File: src/rtl/scaler_h_lin.sv
// scaler_h_lin: multi-channel horizontal linear-interpolation scaler, 4.12 input step per output pixel.
// Define SCALER_H_LIN_ROUND_EN to round half up instead of truncating.
module scaler_h_lin #(
  parameter int DATA_WIDTH    = 8,
  parameter int CH_COUNT      = 3,
  parameter int PIXEL_STEP    = 4096,
  parameter int COE_WIDTH     = 10,
  parameter int LINE_SIZE_MAX = 4096
) (
  input  logic                               clk,
  input  logic                               rst,
  input  logic [15:0]                        scale_step,
  input  logic [DATA_WIDTH*CH_COUNT-1:0]     di_i,
  input  logic                               de_i,
  input  logic                               hs_i,
  input  logic                               vs_i,
  output logic [DATA_WIDTH*CH_COUNT-1:0]     do_o,
  output logic                               de_o,
  output logic                               hs_o,
  output logic                               vs_o,
  output logic [$clog2(LINE_SIZE_MAX+1)-1:0] pix_count_o,
  output logic                               ovf_o
);
  localparam int PW = DATA_WIDTH * CH_COUNT;
  localparam int CW = $clog2(LINE_SIZE_MAX + 1);
  localparam int MW = DATA_WIDTH + COE_WIDTH + 1;
  localparam logic [16:0] ONE = 17'(PIXEL_STEP);
  localparam logic [15:0] STEP_MIN = 16'(PIXEL_STEP / 16);
`ifdef SCALER_H_LIN_ROUND_EN
  localparam logic [MW-1:0] RND = MW'(2 ** (COE_WIDTH - 1));
`else
  localparam logic [MW-1:0] RND = '0;
`endif
  typedef enum logic [1:0] {IDLE, RUN, EMIT, FLUSH} state_t;
  state_t state;
  logic [16:0] acc, acc_n;
  logic [15:0] step, step_c;
  logic [PW-1:0] p0, p1;
  logic hs_d, vs_d, armed, flush_req, first;
  logic issue, done, over, hs_rise;
  logic [CW-1:0] cnt, cnt_n;
  logic [COE_WIDTH-1:0] c;
  assign step_c = scale_step < STEP_MIN ? STEP_MIN : scale_step;
  assign acc_n = acc + {1'b0, step};
  assign issue = state == EMIT || state == FLUSH;
  assign done = acc_n >= ONE;
  assign over = acc >= ONE;
  assign hs_rise = hs_i & ~hs_d;
  assign cnt_n = cnt == CW'(LINE_SIZE_MAX) ? cnt : cnt + CW'(1);
  assign c = acc[11 -: COE_WIDTH];
  // armed blocks a line that was already in progress when reset released
  always_ff @(posedge clk or negedge rst)
    if (!rst) begin
      state <= IDLE;
      acc <= '0;
      step <= '0;
      p0 <= '0;
      p1 <= '0;
      hs_d <= 1'b1;
      vs_d <= 1'b1;
      armed <= 1'b0;
      flush_req <= 1'b0;
      first <= 1'b0;
      cnt <= '0;
      pix_count_o <= '0;
      ovf_o <= 1'b0;
    end else begin
      hs_d <= hs_i;
      vs_d <= vs_i;
      armed <= armed | hs_i;
      flush_req <= flush_req | hs_rise;
      ovf_o <= (ovf_o & ~(vs_i & ~vs_d)) | (de_i & issue);
      if (issue) begin
        cnt <= cnt_n;
        first <= 1'b0;
      end
      case (state)
        IDLE: begin
          flush_req <= de_i & armed & hs_rise;
          if (de_i && armed) begin
            p0 <= di_i;
            acc <= '0;
            step <= step_c;
            cnt <= '0;
            first <= 1'b1;
            state <= RUN;
          end
        end
        RUN:
          if (de_i) begin
            if (over) begin
              acc <= acc - ONE;
              p0 <= di_i;
            end else begin
              p1 <= di_i;
              state <= EMIT;
            end
          end else if (flush_req || hs_rise) begin
            flush_req <= 1'b0;
            p1 <= p0;
            pix_count_o <= over ? cnt : pix_count_o;
            state <= over ? IDLE : FLUSH;
          end
        EMIT: begin
          acc <= done ? acc_n - ONE : acc_n;
          if (done) begin
            p0 <= p1;
            state <= RUN;
          end
        end
        FLUSH: begin
          acc <= acc_n;
          if (done) begin
            pix_count_o <= cnt_n;
            state <= IDLE;
          end
        end
      endcase
    end
  logic s1_v, s1_first, s1_last, s2_v, s2_first, s2_last, s3_v, s3_first, s3_last, last_o;
  logic [PW-1:0] s1_p0, s1_p1;
  logic [COE_WIDTH-1:0] s1_c;
  logic [MW-1:0] w0, w1;
  logic [MW-1:0] m0 [CH_COUNT];
  logic [MW-1:0] m1 [CH_COUNT];
  logic [MW-1:0] sum [CH_COUNT];
  logic [2:0] vs_sr;
  assign w1 = MW'(s1_c);
  assign w0 = MW'(2 ** COE_WIDTH) - w1;
  assign vs_o = vs_sr[2];
  // issue register, multiply, sum, then shift into the output register
  always_ff @(posedge clk or negedge rst)
    if (!rst) begin
      {s1_v, s1_first, s1_last, s2_v, s2_first, s2_last, s3_v, s3_first, s3_last} <= '0;
      s1_p0 <= '0;
      s1_p1 <= '0;
      s1_c <= '0;
      for (int k = 0; k < CH_COUNT; k++) begin
        m0[k] <= '0;
        m1[k] <= '0;
        sum[k] <= '0;
      end
      do_o <= '0;
      de_o <= 1'b0;
      hs_o <= 1'b1;
      last_o <= 1'b0;
      vs_sr <= '1;
    end else begin
      s1_v <= issue;
      s1_first <= issue & first;
      s1_last <= state == FLUSH && done;
      s1_p0 <= p0;
      s1_p1 <= p1;
      s1_c <= c;
      {s2_v, s2_first, s2_last} <= {s1_v, s1_first, s1_last};
      {s3_v, s3_first, s3_last} <= {s2_v, s2_first, s2_last};
      for (int k = 0; k < CH_COUNT; k++) begin
        m0[k] <= MW'(s1_p0[k*DATA_WIDTH +: DATA_WIDTH]) * w0;
        m1[k] <= MW'(s1_p1[k*DATA_WIDTH +: DATA_WIDTH]) * w1;
        sum[k] <= m0[k] + m1[k] + RND;
        do_o[k*DATA_WIDTH +: DATA_WIDTH] <= sum[k][COE_WIDTH +: DATA_WIDTH];
      end
      de_o <= s3_v;
      last_o <= s3_v & s3_last;
      hs_o <= s3_first ? 1'b0 : last_o ? 1'b1 : hs_o;
      vs_sr <= {vs_sr[1:0], vs_i};
    end
endmodule

File: config.mk
export PLATFORM = asap7
export DESIGN_NAME = scaler_h_lin
export DESIGN_NICKNAME = d
export VERILOG_FILES = /design/src/rtl/scaler_h_lin.sv
export SDC_FILE = /design/constraint.sdc
export NUM_CORES = 2
export LEC_CHECK = 0
export ABC_CLOCK_PERIOD_IN_PS = 1470
export BUFFER_PORTS_ARGS = -buffer_cell BUFx2_ASAP7_75t_R
export CAP_MARGIN = 20
export CORE_MARGIN = 1.5
export CORE_UTILIZATION = 58
export CORNER = WC
export CTS_BUF_LIST = BUFx4_ASAP7_75t_R
export DETAILED_ROUTE_END_ITERATION = 6
export PLACE_DENSITY_LB_ADDON = 0.3
export SLEW_MARGIN = 20
export SYNTH_ARGS = -nofsm -noshare
export SYNTH_HDL_FRONTEND = slang
export SYNTH_SLANG_ARGS = --single-unit
File: constraint.sdc
# times in ps, capacitances in fF
create_clock -name clk -period 1470 [get_ports clk]
set_input_delay 73.5 -clock clk [delete_from_list [all_inputs] [get_ports clk]]
set_output_delay 73.5 -clock clk [all_outputs]
set_load 1 [all_outputs]
File: asap7_excerpts/config.mk
# Excerpt of asap7/config.mk
# The design's config.mk overrides what is set with ?=.
export DONT_USE_CELLS          = *x1p*_ASAP7* *xp*_ASAP7*
export DONT_USE_CELLS          += SDF* ICG*
export PLACE_DENSITY ?= 0.60
export MIN_ROUTING_LAYER       ?= M2
export MIN_CLK_ROUTING_LAYER   ?= M4
export MAX_ROUTING_LAYER       ?= M7
File: asap7_excerpts/tech.lef
# Excerpt of asap7/lef/asap7_tech_1x_201209.lef
LAYER M1
  TYPE ROUTING ;
  DIRECTION VERTICAL ;
  PITCH 0.036 ;
  WIDTH 0.018 ;
END M1
LAYER M2
  TYPE ROUTING ;
  DIRECTION HORIZONTAL ;
  WIDTH 0.018 ;
  PITCH 0.045 0.036 ;
END M2
LAYER M3
  TYPE ROUTING ;
  DIRECTION VERTICAL ;
  PITCH 0.036 ;
  WIDTH 0.018 ;
END M3
LAYER M4
  TYPE ROUTING ;
  DIRECTION HORIZONTAL ;
  PITCH 0.048 ;
  WIDTH 0.024 ;
END M4
LAYER M5
  TYPE ROUTING ;
  DIRECTION VERTICAL ;
  PITCH 0.048 ;
  WIDTH 0.024 ;
END M5
LAYER M6
  TYPE ROUTING ;
  DIRECTION HORIZONTAL ;
  PITCH 0.064 ;
  WIDTH 0.032 ;
END M6
LAYER M7
  TYPE ROUTING ;
  DIRECTION VERTICAL ;
  PITCH 0.064 ;
  WIDTH 0.032 ;
  TYPE ROUTING ;
  DIRECTION VERTICAL ;
END M7
# Excerpt of asap7/lef/asap7sc7p5t_28_R_1x_220121a.lef
SITE asap7sc7p5t
  CLASS CORE ;
  SIZE 0.054 BY 0.270 ;
END asap7sc7p5t
File: asap7_excerpts/setRC.tcl
# Excerpt of asap7/setRC.tcl
# kohm/um and fF/um, for estimates until the routed wires are extracted.
set_layer_rc -layer M2 -resistance 4.62311E-02 -capacitance 1.84542E-01
set_layer_rc -layer M3 -resistance 3.63251E-02 -capacitance 1.53955E-01
set_layer_rc -layer M4 -resistance 2.03083E-02 -capacitance 1.89434E-01
set_layer_rc -layer M5 -resistance 1.93005E-02 -capacitance 1.71593E-01
set_layer_rc -layer M6 -resistance 1.18619E-02 -capacitance 1.76146E-01
set_layer_rc -layer M7 -resistance 1.25311E-02 -capacitance 1.47030E-01
set_wire_rc -signal -resistance 3.23151E-02 -capacitance 1.73323E-01
set_wire_rc -clock -resistance 5.13971E-02 -capacitance 1.44549E-01
File: asap7_excerpts/cells.lib
/* Parts of the Liberty data used for synthesis and timing (excerpt, values as in the source). It
   holds, for a selection of cell families, the type with the most instances after synthesis. Some
   cells of the worst setup path after synthesis are included. Some of that path's arcs have their
   delay table, with only the index points near the path's slews and loads. Of an arc's conditions,
   only those that set its delay on the path are kept. All files have the units and conditions of
   the first. Everything else is left out. */
/* asap7/lib/NLDM/asap7sc7p5t_AO_RVT_SS_nldm_211120.lib.gz */
library (asap7sc7p5t_AO_RVT_SS_nldm_211120) {
  delay_model : table_lookup;
  capacitive_load_unit (1,ff);
  leakage_power_unit : "1pW";
  time_unit : "1ps";
  voltage_unit : "1V";
  nom_temperature : 100;
  nom_voltage : 0.63;
  operating_conditions (PVT_0P63V_100C) {
    process : 1;
    temperature : 100;
    voltage : 0.63;
  }
  lu_table_template (delay_template_7x7_x1) {
    variable_1 : input_net_transition;
    variable_2 : total_output_net_capacitance;
  }
  cell (AO21x1_ASAP7_75t_R) {
    area : 0.08748;
    pin (Y) {
      direction : output;
      function : "(A1 * A2) + (B)";
      timing () {
        related_pin : "B";
        timing_sense : positive_unate;
        timing_type : combinational;
        when : "(!A1 * A2)";
        cell_rise (delay_template_7x7_x1) {
          index_1 ("10, 20");
          index_2 ("0.72, 1.44");
          values ( \
            "21.4816, 26.4092", \
            "25.0036, 29.9268" \
          );
        }
      }
    }
    pin (A1) {
      direction : input;
      capacitance : 0.514506;
      rise_capacitance : 0.514506;
      fall_capacitance : 0.50706;
    }
    pin (A2) {
      direction : input;
      capacitance : 0.528252;
      rise_capacitance : 0.528014;
      fall_capacitance : 0.528252;
    }
    pin (B) {
      direction : input;
      capacitance : 0.529141;
      rise_capacitance : 0.525341;
      fall_capacitance : 0.529141;
    }
  }
}
/* asap7/lib/NLDM/asap7sc7p5t_INVBUF_RVT_SS_nldm_220122.lib.gz */
library (asap7sc7p5t_INVBUF_RVT_SS_nldm_211120) {
  lu_table_template (delay_template_7x7_x1) {
    variable_1 : input_net_transition;
    variable_2 : total_output_net_capacitance;
  }
  cell (BUFx3_ASAP7_75t_R) {
    area : 0.08748;
    pin (Y) {
      direction : output;
      function : "A";
      timing () {
        related_pin : "A";
        timing_sense : positive_unate;
        timing_type : combinational;
        cell_rise (delay_template_7x7_x1) {
          index_1 ("20, 40");
          index_2 ("5.76, 11.52");
          values ( \
            "37.5719, 50.2205", \
            "44.2903, 56.9299" \
          );
        }
      }
    }
    pin (A) {
      direction : input;
      capacitance : 0.587707;
      rise_capacitance : 0.587656;
      fall_capacitance : 0.587707;
    }
  }
  cell (INVx1_ASAP7_75t_R) {
    area : 0.04374;
    leakage_power () {
      value : 707.158;
    }
    pin (Y) {
      direction : output;
      function : "!A";
    }
    pin (A) {
      direction : input;
      capacitance : 0.578766;
      rise_capacitance : 0.578766;
      fall_capacitance : 0.578112;
    }
  }
}
/* asap7/lib/NLDM/asap7sc7p5t_OA_RVT_SS_nldm_211120.lib.gz */
library (asap7sc7p5t_OA_RVT_SS_nldm_211120) {
  lu_table_template (delay_template_7x7_x1) {
    variable_1 : input_net_transition;
    variable_2 : total_output_net_capacitance;
  }
  cell (OAI22x1_ASAP7_75t_R) {
    area : 0.1458;
    pin (Y) {
      direction : output;
      function : "(!A1 * !A2) + (!B1 * !B2)";
      timing () {
        related_pin : "B1";
        timing_sense : negative_unate;
        timing_type : combinational;
        when : "(A1 * A2 * !B2)";
        cell_rise (delay_template_7x7_x1) {
          index_1 ("5, 10, 20, 40");
          index_2 ("1.44, 2.88, 5.76");
          values ( \
            "22.1594, 31.334, 49.6204", \
            "23.5137, 32.7026, 51.0066", \
            "26.0464, 35.296, 53.5923", \
            "31.0012, 40.3159, 58.6152" \
          );
        }
      }
    }
    pin (A1) {
      direction : input;
      capacitance : 0.986373;
      rise_capacitance : 0.978498;
      fall_capacitance : 0.986373;
    }
    pin (A2) {
      direction : input;
      capacitance : 1.12479;
      rise_capacitance : 1.12479;
      fall_capacitance : 1.12278;
    }
    pin (B1) {
      direction : input;
      capacitance : 0.900174;
      rise_capacitance : 0.900174;
      fall_capacitance : 0.897666;
    }
    pin (B2) {
      direction : input;
      capacitance : 1.03847;
      rise_capacitance : 1.03847;
      fall_capacitance : 1.02743;
    }
  }
}
/* asap7/lib/NLDM/asap7sc7p5t_SEQ_RVT_SS_nldm_220123.lib */
library (asap7sc7p5t_SEQ_RVT_SS_nldm_220123) {
  cell (DFFASRHQNx1_ASAP7_75t_R) {
    area : 0.37908;
    leakage_power () {
      value : 4004.39;
    }
    pin (QN) {
      direction : output;
      function : "IQN";
    }
    pin (CLK) {
      direction : input;
      capacitance : 0.433982;
      rise_capacitance : 0.433982;
      fall_capacitance : 0.433396;
    }
    pin (D) {
      direction : input;
      capacitance : 0.527811;
      rise_capacitance : 0.527811;
      fall_capacitance : 0.521693;
    }
    pin (RESETN) {
      direction : input;
      capacitance : 0.704025;
      rise_capacitance : 0.704025;
      fall_capacitance : 0.701066;
    }
    pin (SETN) {
      direction : input;
      capacitance : 1.02641;
      rise_capacitance : 1.02641;
      fall_capacitance : 1.0259;
    }
    ff (IQN,IQNN) {
      clear : "!SETN";
      clocked_on : "CLK";
      next_state : "!D";
      preset : "!RESETN";
    }
  }
}
/* asap7/lib/NLDM/asap7sc7p5t_SIMPLE_RVT_SS_nldm_211120.lib.gz */
library (asap7sc7p5t_SIMPLE_RVT_SS_nldm_211120) {
  lu_table_template (delay_template_7x7_x1) {
    variable_1 : input_net_transition;
    variable_2 : total_output_net_capacitance;
  }
  cell (AND3x1_ASAP7_75t_R) {
    area : 0.08748;
    pin (Y) {
      direction : output;
      function : "(A * B * C)";
      timing () {
        related_pin : "A";
        timing_sense : positive_unate;
        timing_type : combinational;
        cell_rise (delay_template_7x7_x1) {
          index_1 ("40, 80");
          index_2 ("1.44, 2.88");
          values ( \
            "48.0964, 58.3239", \
            "57.2655, 67.7861" \
          );
        }
      }
    }
    pin (A) {
      direction : input;
      capacitance : 0.548668;
      rise_capacitance : 0.547046;
      fall_capacitance : 0.548668;
    }
    pin (B) {
      direction : input;
      capacitance : 0.511133;
      rise_capacitance : 0.511133;
      fall_capacitance : 0.501984;
    }
    pin (C) {
      direction : input;
      capacitance : 0.510343;
      rise_capacitance : 0.510343;
      fall_capacitance : 0.499426;
    }
  }
  cell (MAJx2_ASAP7_75t_R) {
    area : 0.13122;
    pin (Y) {
      direction : output;
      function : "(A * B) + (A * C) + (B * C)";
      timing () {
        related_pin : "C";
        timing_sense : positive_unate;
        timing_type : combinational;
        when : "(!A * B)";
        cell_fall (delay_template_7x7_x1) {
          index_1 ("5, 10, 20, 40");
          index_2 ("1.44, 2.88, 5.76");
          values ( \
            "40.892, 46.3358, 55.2101", \
            "42.5983, 48.054, 56.9269", \
            "45.5792, 51.0205, 59.9099", \
            "50.9122, 56.3438, 65.2047" \
          );
        }
      }
    }
    pin (A) {
      direction : input;
      capacitance : 0.55588;
      rise_capacitance : 0.555594;
      fall_capacitance : 0.55588;
    }
    pin (B) {
      direction : input;
      capacitance : 1.04623;
      rise_capacitance : 1.03783;
      fall_capacitance : 1.04623;
    }
    pin (C) {
      direction : input;
      capacitance : 0.882621;
      rise_capacitance : 0.882621;
      fall_capacitance : 0.880914;
    }
  }
  cell (NOR2x1_ASAP7_75t_R) {
    area : 0.08748;
    leakage_power () {
      value : 1352.53;
    }
    pin (Y) {
      direction : output;
      function : "(!A * !B)";
      timing () {
        related_pin : "B";
        timing_sense : negative_unate;
        timing_type : combinational;
        cell_rise (delay_template_7x7_x1) {
          index_1 ("40, 80, 160");
          index_2 ("1.44, 2.88");
          values ( \
            "26.8619, 36.9603", \
            "33.7926, 47.462", \
            "42.3245, 60.5409" \
          );
        }
      }
    }
    pin (A) {
      direction : input;
      capacitance : 0.940205;
      rise_capacitance : 0.913092;
      fall_capacitance : 0.940205;
    }
    pin (B) {
      direction : input;
      capacitance : 0.955654;
      rise_capacitance : 0.955654;
      fall_capacitance : 0.953931;
    }
  }
}
## Word level (Yosys, flattened, before mapping)

Cells that the tools add are included.
W data, S select, Z words.

| word-level totals | value |
|---|---|
| register bits | 374 |
| input port bits | 45 |
| output and inout port bits | 41 |
| word-level logic and storage cells | 138 |

| operators by class | value |
|---|---|
| $add $sub $neg | 8 |
| multipliers | 6 |
| magnitude comparators | 3 |
| equality and inequality tests | 14 |
| mux-type cells | 39 |
| bitwise operators | 14 |
| reductions and logical operators | 15 |

Operator list:

| operator | number |
|---|---|
| $mux W24 | 7 |
| $mux W13 | 8 |
| $pmux W24 S3 | 1 |
| $mux W17 | 4 |
| $pmux W17 S4 | 1 |
| $add A18 B18 Y18 | 3 |
| $mul A8 B10 Y18 | 3 |
| $mul A9 B12 Y18 | 3 |
| $ge A17 B13 Y1 const B | 2 |
| $sub A17 B13 Y17 const B | 2 |
| $pmux W13 S2 | 1 |
| $add A17 B16 Y17 | 1 |
| $lt A16 B9 Y1 const B | 1 |
| $mux W16 | 1 |
| $ne A2 B2 Y1 const B | 8 |
| $reduce_and A5 Y1 | 3 |
| $mux W2 | 7 |
| $add A13 B1 Y13 const B | 1 |
| $eq A13 B13 Y1 const B | 1 |
| $sub A11 B10 Y12 const A | 1 |
| $and A1 B1 Y1 | 8 |
| $pmux W2 S4 | 1 |
| $mux W1 | 7 |
| $ne A3 B3 Y1 const B | 2 |
| other kinds (12) | 22 |

## Logic depth before layout (Yosys ltp)

| logic depth | value |
|---|---|
| depth after elaboration | 6 |
| gate-level depth with buffers | 29 |
| gate-level depth less buffers | 24 |

## Worst setup path before layout

No wires, ideal clock.

| timing | value |
|---|---|
| path kind | register to register |
| start point | register s1_c[2] |
| end point | register m0[17] (netlist name) |
| setup time | 34.7 ps |
| data arrival time | 1486.3 ps |
| required time | 1435.3 ps |
| path slack | -51.0 ps |
| cell stages (with the launch flop) | 28 |
| buffers on the path | 5 |
| period minus slack after synthesis | 1521.0 ps |
| path through | DFFASRHQNx1 BUFx3 BUFx2 AND3x1 XNOR2x2 BUFx2 BUFx2 BUFx2 NOR2x1 FAx1 INVx1 FAx1 NOR2x1 FAx1 INVx1 FAx1 MAJx2 MAJx2 MAJx2 MAJx2 MAJx2 MAJx2 OA21x2 OA21x2 OAI22x1 MAJx2 MAJx2 AO21x1 |

| between the ends | value |
|---|---|
| word-level cells in the longest chain between the ends | 2 |

Ends and longest elaborated chain:

| item | RTL line | RTL |
|---|---|---|
| start, declared | 122 | `logic [COE_WIDTH-1:0] s1_c;` |
| start signal, assigned | 137 | `s1_c <= '0;` |
| start signal, assigned | 154 | `s1_c <= c;` |
| $sub A11 B10 Y12 | 129 | `assign w0 = MW'(2 ** COE_WIDTH) - w1;` |
| $mul A9 B12 Y18 | 158 | `m0[k] <= MW'(s1_p0[k*DATA_WIDTH +: DATA_WIDTH]) * w0;` |
| end signal, assigned by index | 158 |  |
| end, declared | 124 | `logic [MW-1:0] m0 [CH_COUNT];` |

No other way between the ends.
A chain may end at the register's enable or synchronous reset.

## Worst setup path after layout

| timing | value |
|---|---|
| start point | register s1_c[1] |
| end point | register m0[36] (netlist name) |

Same word-level chain as after synthesis.

## The excerpt's cells in the synthesized netlist

Instances and area:

| cell | number | area (sq um) |
|---|---|---|
| INVx1 | 627 | 27.425 |
| NOR2x1 | 402 | 35.167 |
| DFFASRHQNx1 | 343 | 130.024 |
| MAJx2 | 138 | 18.108 |
| AO21x1 | 114 | 9.973 |
| AND3x1 | 66 | 5.774 |
| OAI22x1 | 29 | 4.228 |
| BUFx3 | 4 | 0.350 |
| types not in the excerpt (38) | 1530 | 201.991 |
| total | 3253 | 433.041 |

## Worst setup path after synthesis, arc by arc

No wires, ideal clock.

| start of the path | value |
|---|---|
| path kind | register to register |
| clock arrival at the launching flip-flop | 0.0 ps |

Arc by arc:

| cell | arc | transitions | input transition (ps) | fanout | load capacitance (fF) | arc delay (ps) |
|---|---|---|---|---|---|---|
| DFFASRHQNx1 | CLK to QN | rise to rise | 0.0 | 1 | 0.59 | 72.1 |
| BUFx3 | A to Y | rise to rise | 27.8 | 10 | 6.35 | 41.5 |
| BUFx2 | A to Y | rise to rise | 36.3 | 10 | 7.91 | 57.4 |
| AND3x1 | A to Y | rise to rise | 61.5 | 2 | 1.78 | 55.5 |
| XNOR2x2 | B to Y | rise to fall | 35.6 | 3 | 2.41 | 64.0 |
| BUFx2 | A to Y | fall to fall | 24.1 | 10 | 7.30 | 50.8 |
| BUFx2 | A to Y | fall to fall | 42.9 | 10 | 7.81 | 58.5 |
| BUFx2 | A to Y | fall to fall | 45.7 | 10 | 9.54 | 63.6 |
| NOR2x1 | B to Y | fall to rise | 54.0 | 1 | 1.84 | 32.4 |
| FAx1 | B to SN | rise to fall | 42.7 | 1 | 0.58 | 63.0 |
| INVx1 | A to Y | fall to rise | 37.5 | 1 | 1.68 | 27.7 |
| FAx1 | A to SN | rise to rise | 33.7 | 6 | 3.93 | 147.8 |
| [5 not listed] | -- | -- | -- | -- | -- | -- |
| MAJx2 | B to Y | fall to fall | 57.0 | 1 | 0.88 | 56.0 |
| MAJx2 | C to Y | fall to fall | 18.0 | 2 | 1.78 | 46.3 |
| MAJx2 | C to Y | fall to fall | 23.3 | 1 | 0.88 | 44.3 |
| MAJx2 | C to Y | fall to fall | 18.4 | 2 | 1.78 | 46.4 |
| MAJx2 | C to Y | fall to fall | 23.1 | 1 | 0.88 | 44.3 |
| MAJx2 | C to Y | fall to fall | 18.6 | 4 | 2.80 | 50.3 |
| OA21x2 | A2 to Y | fall to fall | 28.8 | 1 | 0.54 | 39.7 |
| OA21x2 | A2 to Y | fall to fall | 16.5 | 1 | 0.90 | 37.3 |
| OAI22x1 | B1 to Y | fall to rise | 16.6 | 2 | 1.94 | 28.4 |
| MAJx2 | B to Y | rise to rise | 57.4 | 1 | 0.88 | 49.1 |
| MAJx2 | C to Y | rise to rise | 17.0 | 1 | 0.53 | 32.8 |
| AO21x1 | B to Y | rise to rise | 13.9 | 1 | 0.53 | 21.5 |

| at the end point | value |
|---|---|
| data arrival time | 1486.3 ps |
| required time | 1435.3 ps |
| path slack | -51.0 ps |

==> impl_results.md <==
* Status: completed
* Relative slew slack at 20.85%
* Initial DRC count at around 640
* Die ar. at roughly 900 um2
* Overall global routing resource usage at around a tenth
* Final cycle utilization of the critical path at 95.95%
* Floorplan row count at 100
* Maximum root-to-sink buffer count at 3
* Combined area of the multi-input logic cells at 261.5 um2
* Classification of the worst-slack hold path: in -> reg
* M4 global-route usage at 2.569%
* Minimum clock period after layout at ~1400 ps
* Fraction of post-synthesis cell area in the top cell type by area at ~30%
* CTS HTree Levels at 2
* Clk pin slew, worst setup/hold paths at roughly 28 ps
* RR Startpoint: s1_c[1]
* Vias in the first global route at roughly 26000
* Hold violation total from the final report at 0
* Critical path data required time at ~1600 ps
* Final setup viols at 0
* Worst-path fanout max at 14
* Ports at 86
* Hold Crit Start: vs_i
* Final weighted congestion in routability-driven placement at ~0.58
* Slowest cell on the critical path: DFFASRHQNx1_ASAP7_75t_R
* Cell accounting for the most synthesized area: DFFASRHQNx1_ASAP7_75t_R
* Slew Limit Fails at 0
* Clock tree from TritonCTS: built
* Most used routing layer in global routing: M2
* Initial core utilization at about three fifths
* Post-DP HPWL at a little under 6000 um
* Sequential area share after synthesis at between 30% and 40%
* Number of warning messages in the yosys log at 1
* Core Box Area at approximately 740 um2
* Post-synthesis instance area at between 400 and 500 um2
* Post-synthesis average cell area at between 0.1 and 0.15 um2
* ANT nets after route at 0
* Maximum number of pins on one net before global-route repair at around 70
* Clock sink count at approximately 340
* Layout filler cell count at ~4000
* Final net count at 4075
* Worst Setup Start Kind: flop
* Least-Margin Pin Slew at roughly 250 ps
* Highest cell delay on the worst timing path at roughly 120 ps
* Worst setup skew after layout at about 16 ps
* Share of layout cells above drive strength 1 at ~32%
* Overall routed net length at 7753 um
* Biggest area contributors in the synthesized netlist: DFFASRHQNx1_ASAP7_75t_R, FAx1_ASAP7_75t_R, XNOR2x2_ASAP7_75t_R, NOR2x1_ASAP7_75t_R, INVx1_ASAP7_75t_R
* MaxCap Viol Count at 0
* Clock root buffer master: BUFx4_ASAP7_75t_R
* Cts-stage hold buffer count at 110
* M2 track demand over resource at roughly 25%
* Distinct cells, synth at 46
* Antenna cells at 0
* Global-route congestion overflow total at 0
* Horizontal extent of the die at between 30 and 40 um
* # Post-CTS Setup Buffers at 0
* Library cell with the highest instance count after synthesis: INVx1_ASAP7_75t_R
* Most numerous cell types in the synthesized netlist: INVx1_ASAP7_75t_R, NOR2x1_ASAP7_75t_R, DFFASRHQNx1_ASAP7_75t_R
* Drt pass-1 iters at 4
* Worst setup path start: s1_c[1]
* Achievable Freq at 0.7090 GHz
* Endpoint type of the worst setup path: flop
* Die Y-Extent at 30.32 um
* Yosys reg bits at ~340
* Aggregate negative setup slack at 0 ps
* Critical path buffer and inverter count at 1
* Area growth from synthesis to layout at 8.855%
* Cell seen most often among critical-path stages: MAJx2_ASAP7_75t_R
* Global-route M3 utilization at a little over a fifth
* Input/output buffers at 85
* Via/cell ratio at 6.820
* DRC violations left at 0
* Routed wirelength normalized by instance count at approximately 1.9 um
* Crit-path cells: AND5x2 > AND2x2 > XNOR2x2 > OR2x2 > FAx1 > FAx1 > XOR2x2 > FAx1 > INVx1 > FAx1 > MAJx2 > MAJx2 > MAJx2 > MAJx2 > MAJx2 > MAJx2 > OA21x2 > OA21x2 > OAI22x1 > MAJx2 > MAJx2 > OR2x2
* Number of vias in the routed layout at around 28000
* Unrepaired setup endpoints after global routing: false
* Area taken by flip-flops and latches at 130.0 um2
* Setup CP Type: reg -> reg
* CTS Buf Count at approximately 60
* Ys async rst share at 100.0%
* Most instantiated flip-flop cell in the synthesis netlist: DFFASRHQNx1_ASAP7_75t_R
* Clock latency reported for the late side of the worst-skew pair at 163 ps
* Crit path DAT at about 1500 ps
* Global-route wire length before repair at about 13000 um
* Worst path top cell family by delay: adder cells
* Number of instances in the synthesized netlist at 3253
==> worst reg2reg max path, stage by stage, from the launching register on <==
cell and delay, ps:
DFFASRHQNx1_ASAP7_75t_R 121, AND5x2_ASAP7_75t_R 83, AND2x2_ASAP7_75t_R 38, XNOR2x2_ASAP7_75t_R 87
OR2x2_ASAP7_75t_R 57, FAx1_ASAP7_75t_R 91, FAx1_ASAP7_75t_R 118, XOR2x2_ASAP7_75t_R 69
FAx1_ASAP7_75t_R 112, INVx1_ASAP7_75t_R 40, FAx1_ASAP7_75t_R 46, MAJx2_ASAP7_75t_R 58
MAJx2_ASAP7_75t_R 48, MAJx2_ASAP7_75t_R 46, MAJx2_ASAP7_75t_R 48, MAJx2_ASAP7_75t_R 46
MAJx2_ASAP7_75t_R 52, OA21x2_ASAP7_75t_R 41, OA21x2_ASAP7_75t_R 38, OAI22x1_ASAP7_75t_R 30
MAJx2_ASAP7_75t_R 50, MAJx2_ASAP7_75t_R 33, OR2x2_ASAP7_75t_R 27
==> cells in the final DEF, fill, tap and decap left out, drive strengths merged, types with 25 or more instances in the layout <==
cell type / instances
OR2: 141
INV: 661
MAJ: 138
NOR2: 402
AND3: 66
OA211: 45
OAI22: 29
FA: 292
OA21: 83
AOI21: 33
OAI21: 25
DFFASRHQN: 343
XNOR2: 249
OR3: 73
AO21: 115
XOR2: 97
OR4: 41
NAND2: 99
TIEHI: 343
AND2: 70
BUF: 338
==> final cells by class <==
cell class,count,area share [%]
tie,343,3.183
sequential,343,27.58
clock inverter,35,0.5196
inverter,627,5.821
clock buffer,76,1.645
multi-input combinational,2100,55.47
timing repair buffer,262,4.228
tap,251,1.553
==> path summary, 6_finish.rpt <==
kind	end	slack (ps)	depth (start not counted)
max	m0[36]	60	22
min	vs_sr[0]	18	5
max reg2reg	m0[36]	60	22
min reg2reg	do_o[11]	60	1
max in group asynchronous	m0[16]	1217	6
min in group asynchronous	s1_p1[4]	28	5
==> flip-flops by register name (all words and copies together) (netlist names), 2 cells and up <==
signal and flops:
s1_c 10, state 2, p1 24, pix_count_o 13
vs_sr 3, acc 17, do_o 24, cnt 13
p0 24, s1_p1 24, m0 54, step 16
s1_p0 24, sum 24, m1 54
==> per-stage QoR <==
step           instances  worst slack, ps  util, %  hold slack [ps]  cell area [um2]
5_1_grt             4037            10.24    64.02            1.743            471.4
4_1_cts             4030            61.60    63.95            3.159            470.9
3_5_place_dp        3809            65.59    61.46            67.64            452.5
2_1_floorplan       3595           0.4468        -            30.66            448.1
6_report            4037            59.50    64.02            18.15            471.4
3_3_place_gp        3805            80.39    61.41            67.44            452.1
==> cell families after synthesis <==
family,share of synthesized area [%]
other,0.01010
AND/OR/NAND/NOR,18.87
AO/OA/AOI/OAI,10.73
flip-flops,30.03
XOR/XNOR,12.82
buffers and inverters,9.586
adder cells (fa/ha/maj),17.95
==> layer usage <==
layer	routed length, um	share of wire, %
M2	2761	36
M3	3984	51
M4	870	11
M5	136	1.8
M6	0	0
M7	0	0
Power is left out: the tool's default activity adds up to more than one toggle a clock period on the data nets, which glitch-free logic cannot reach.
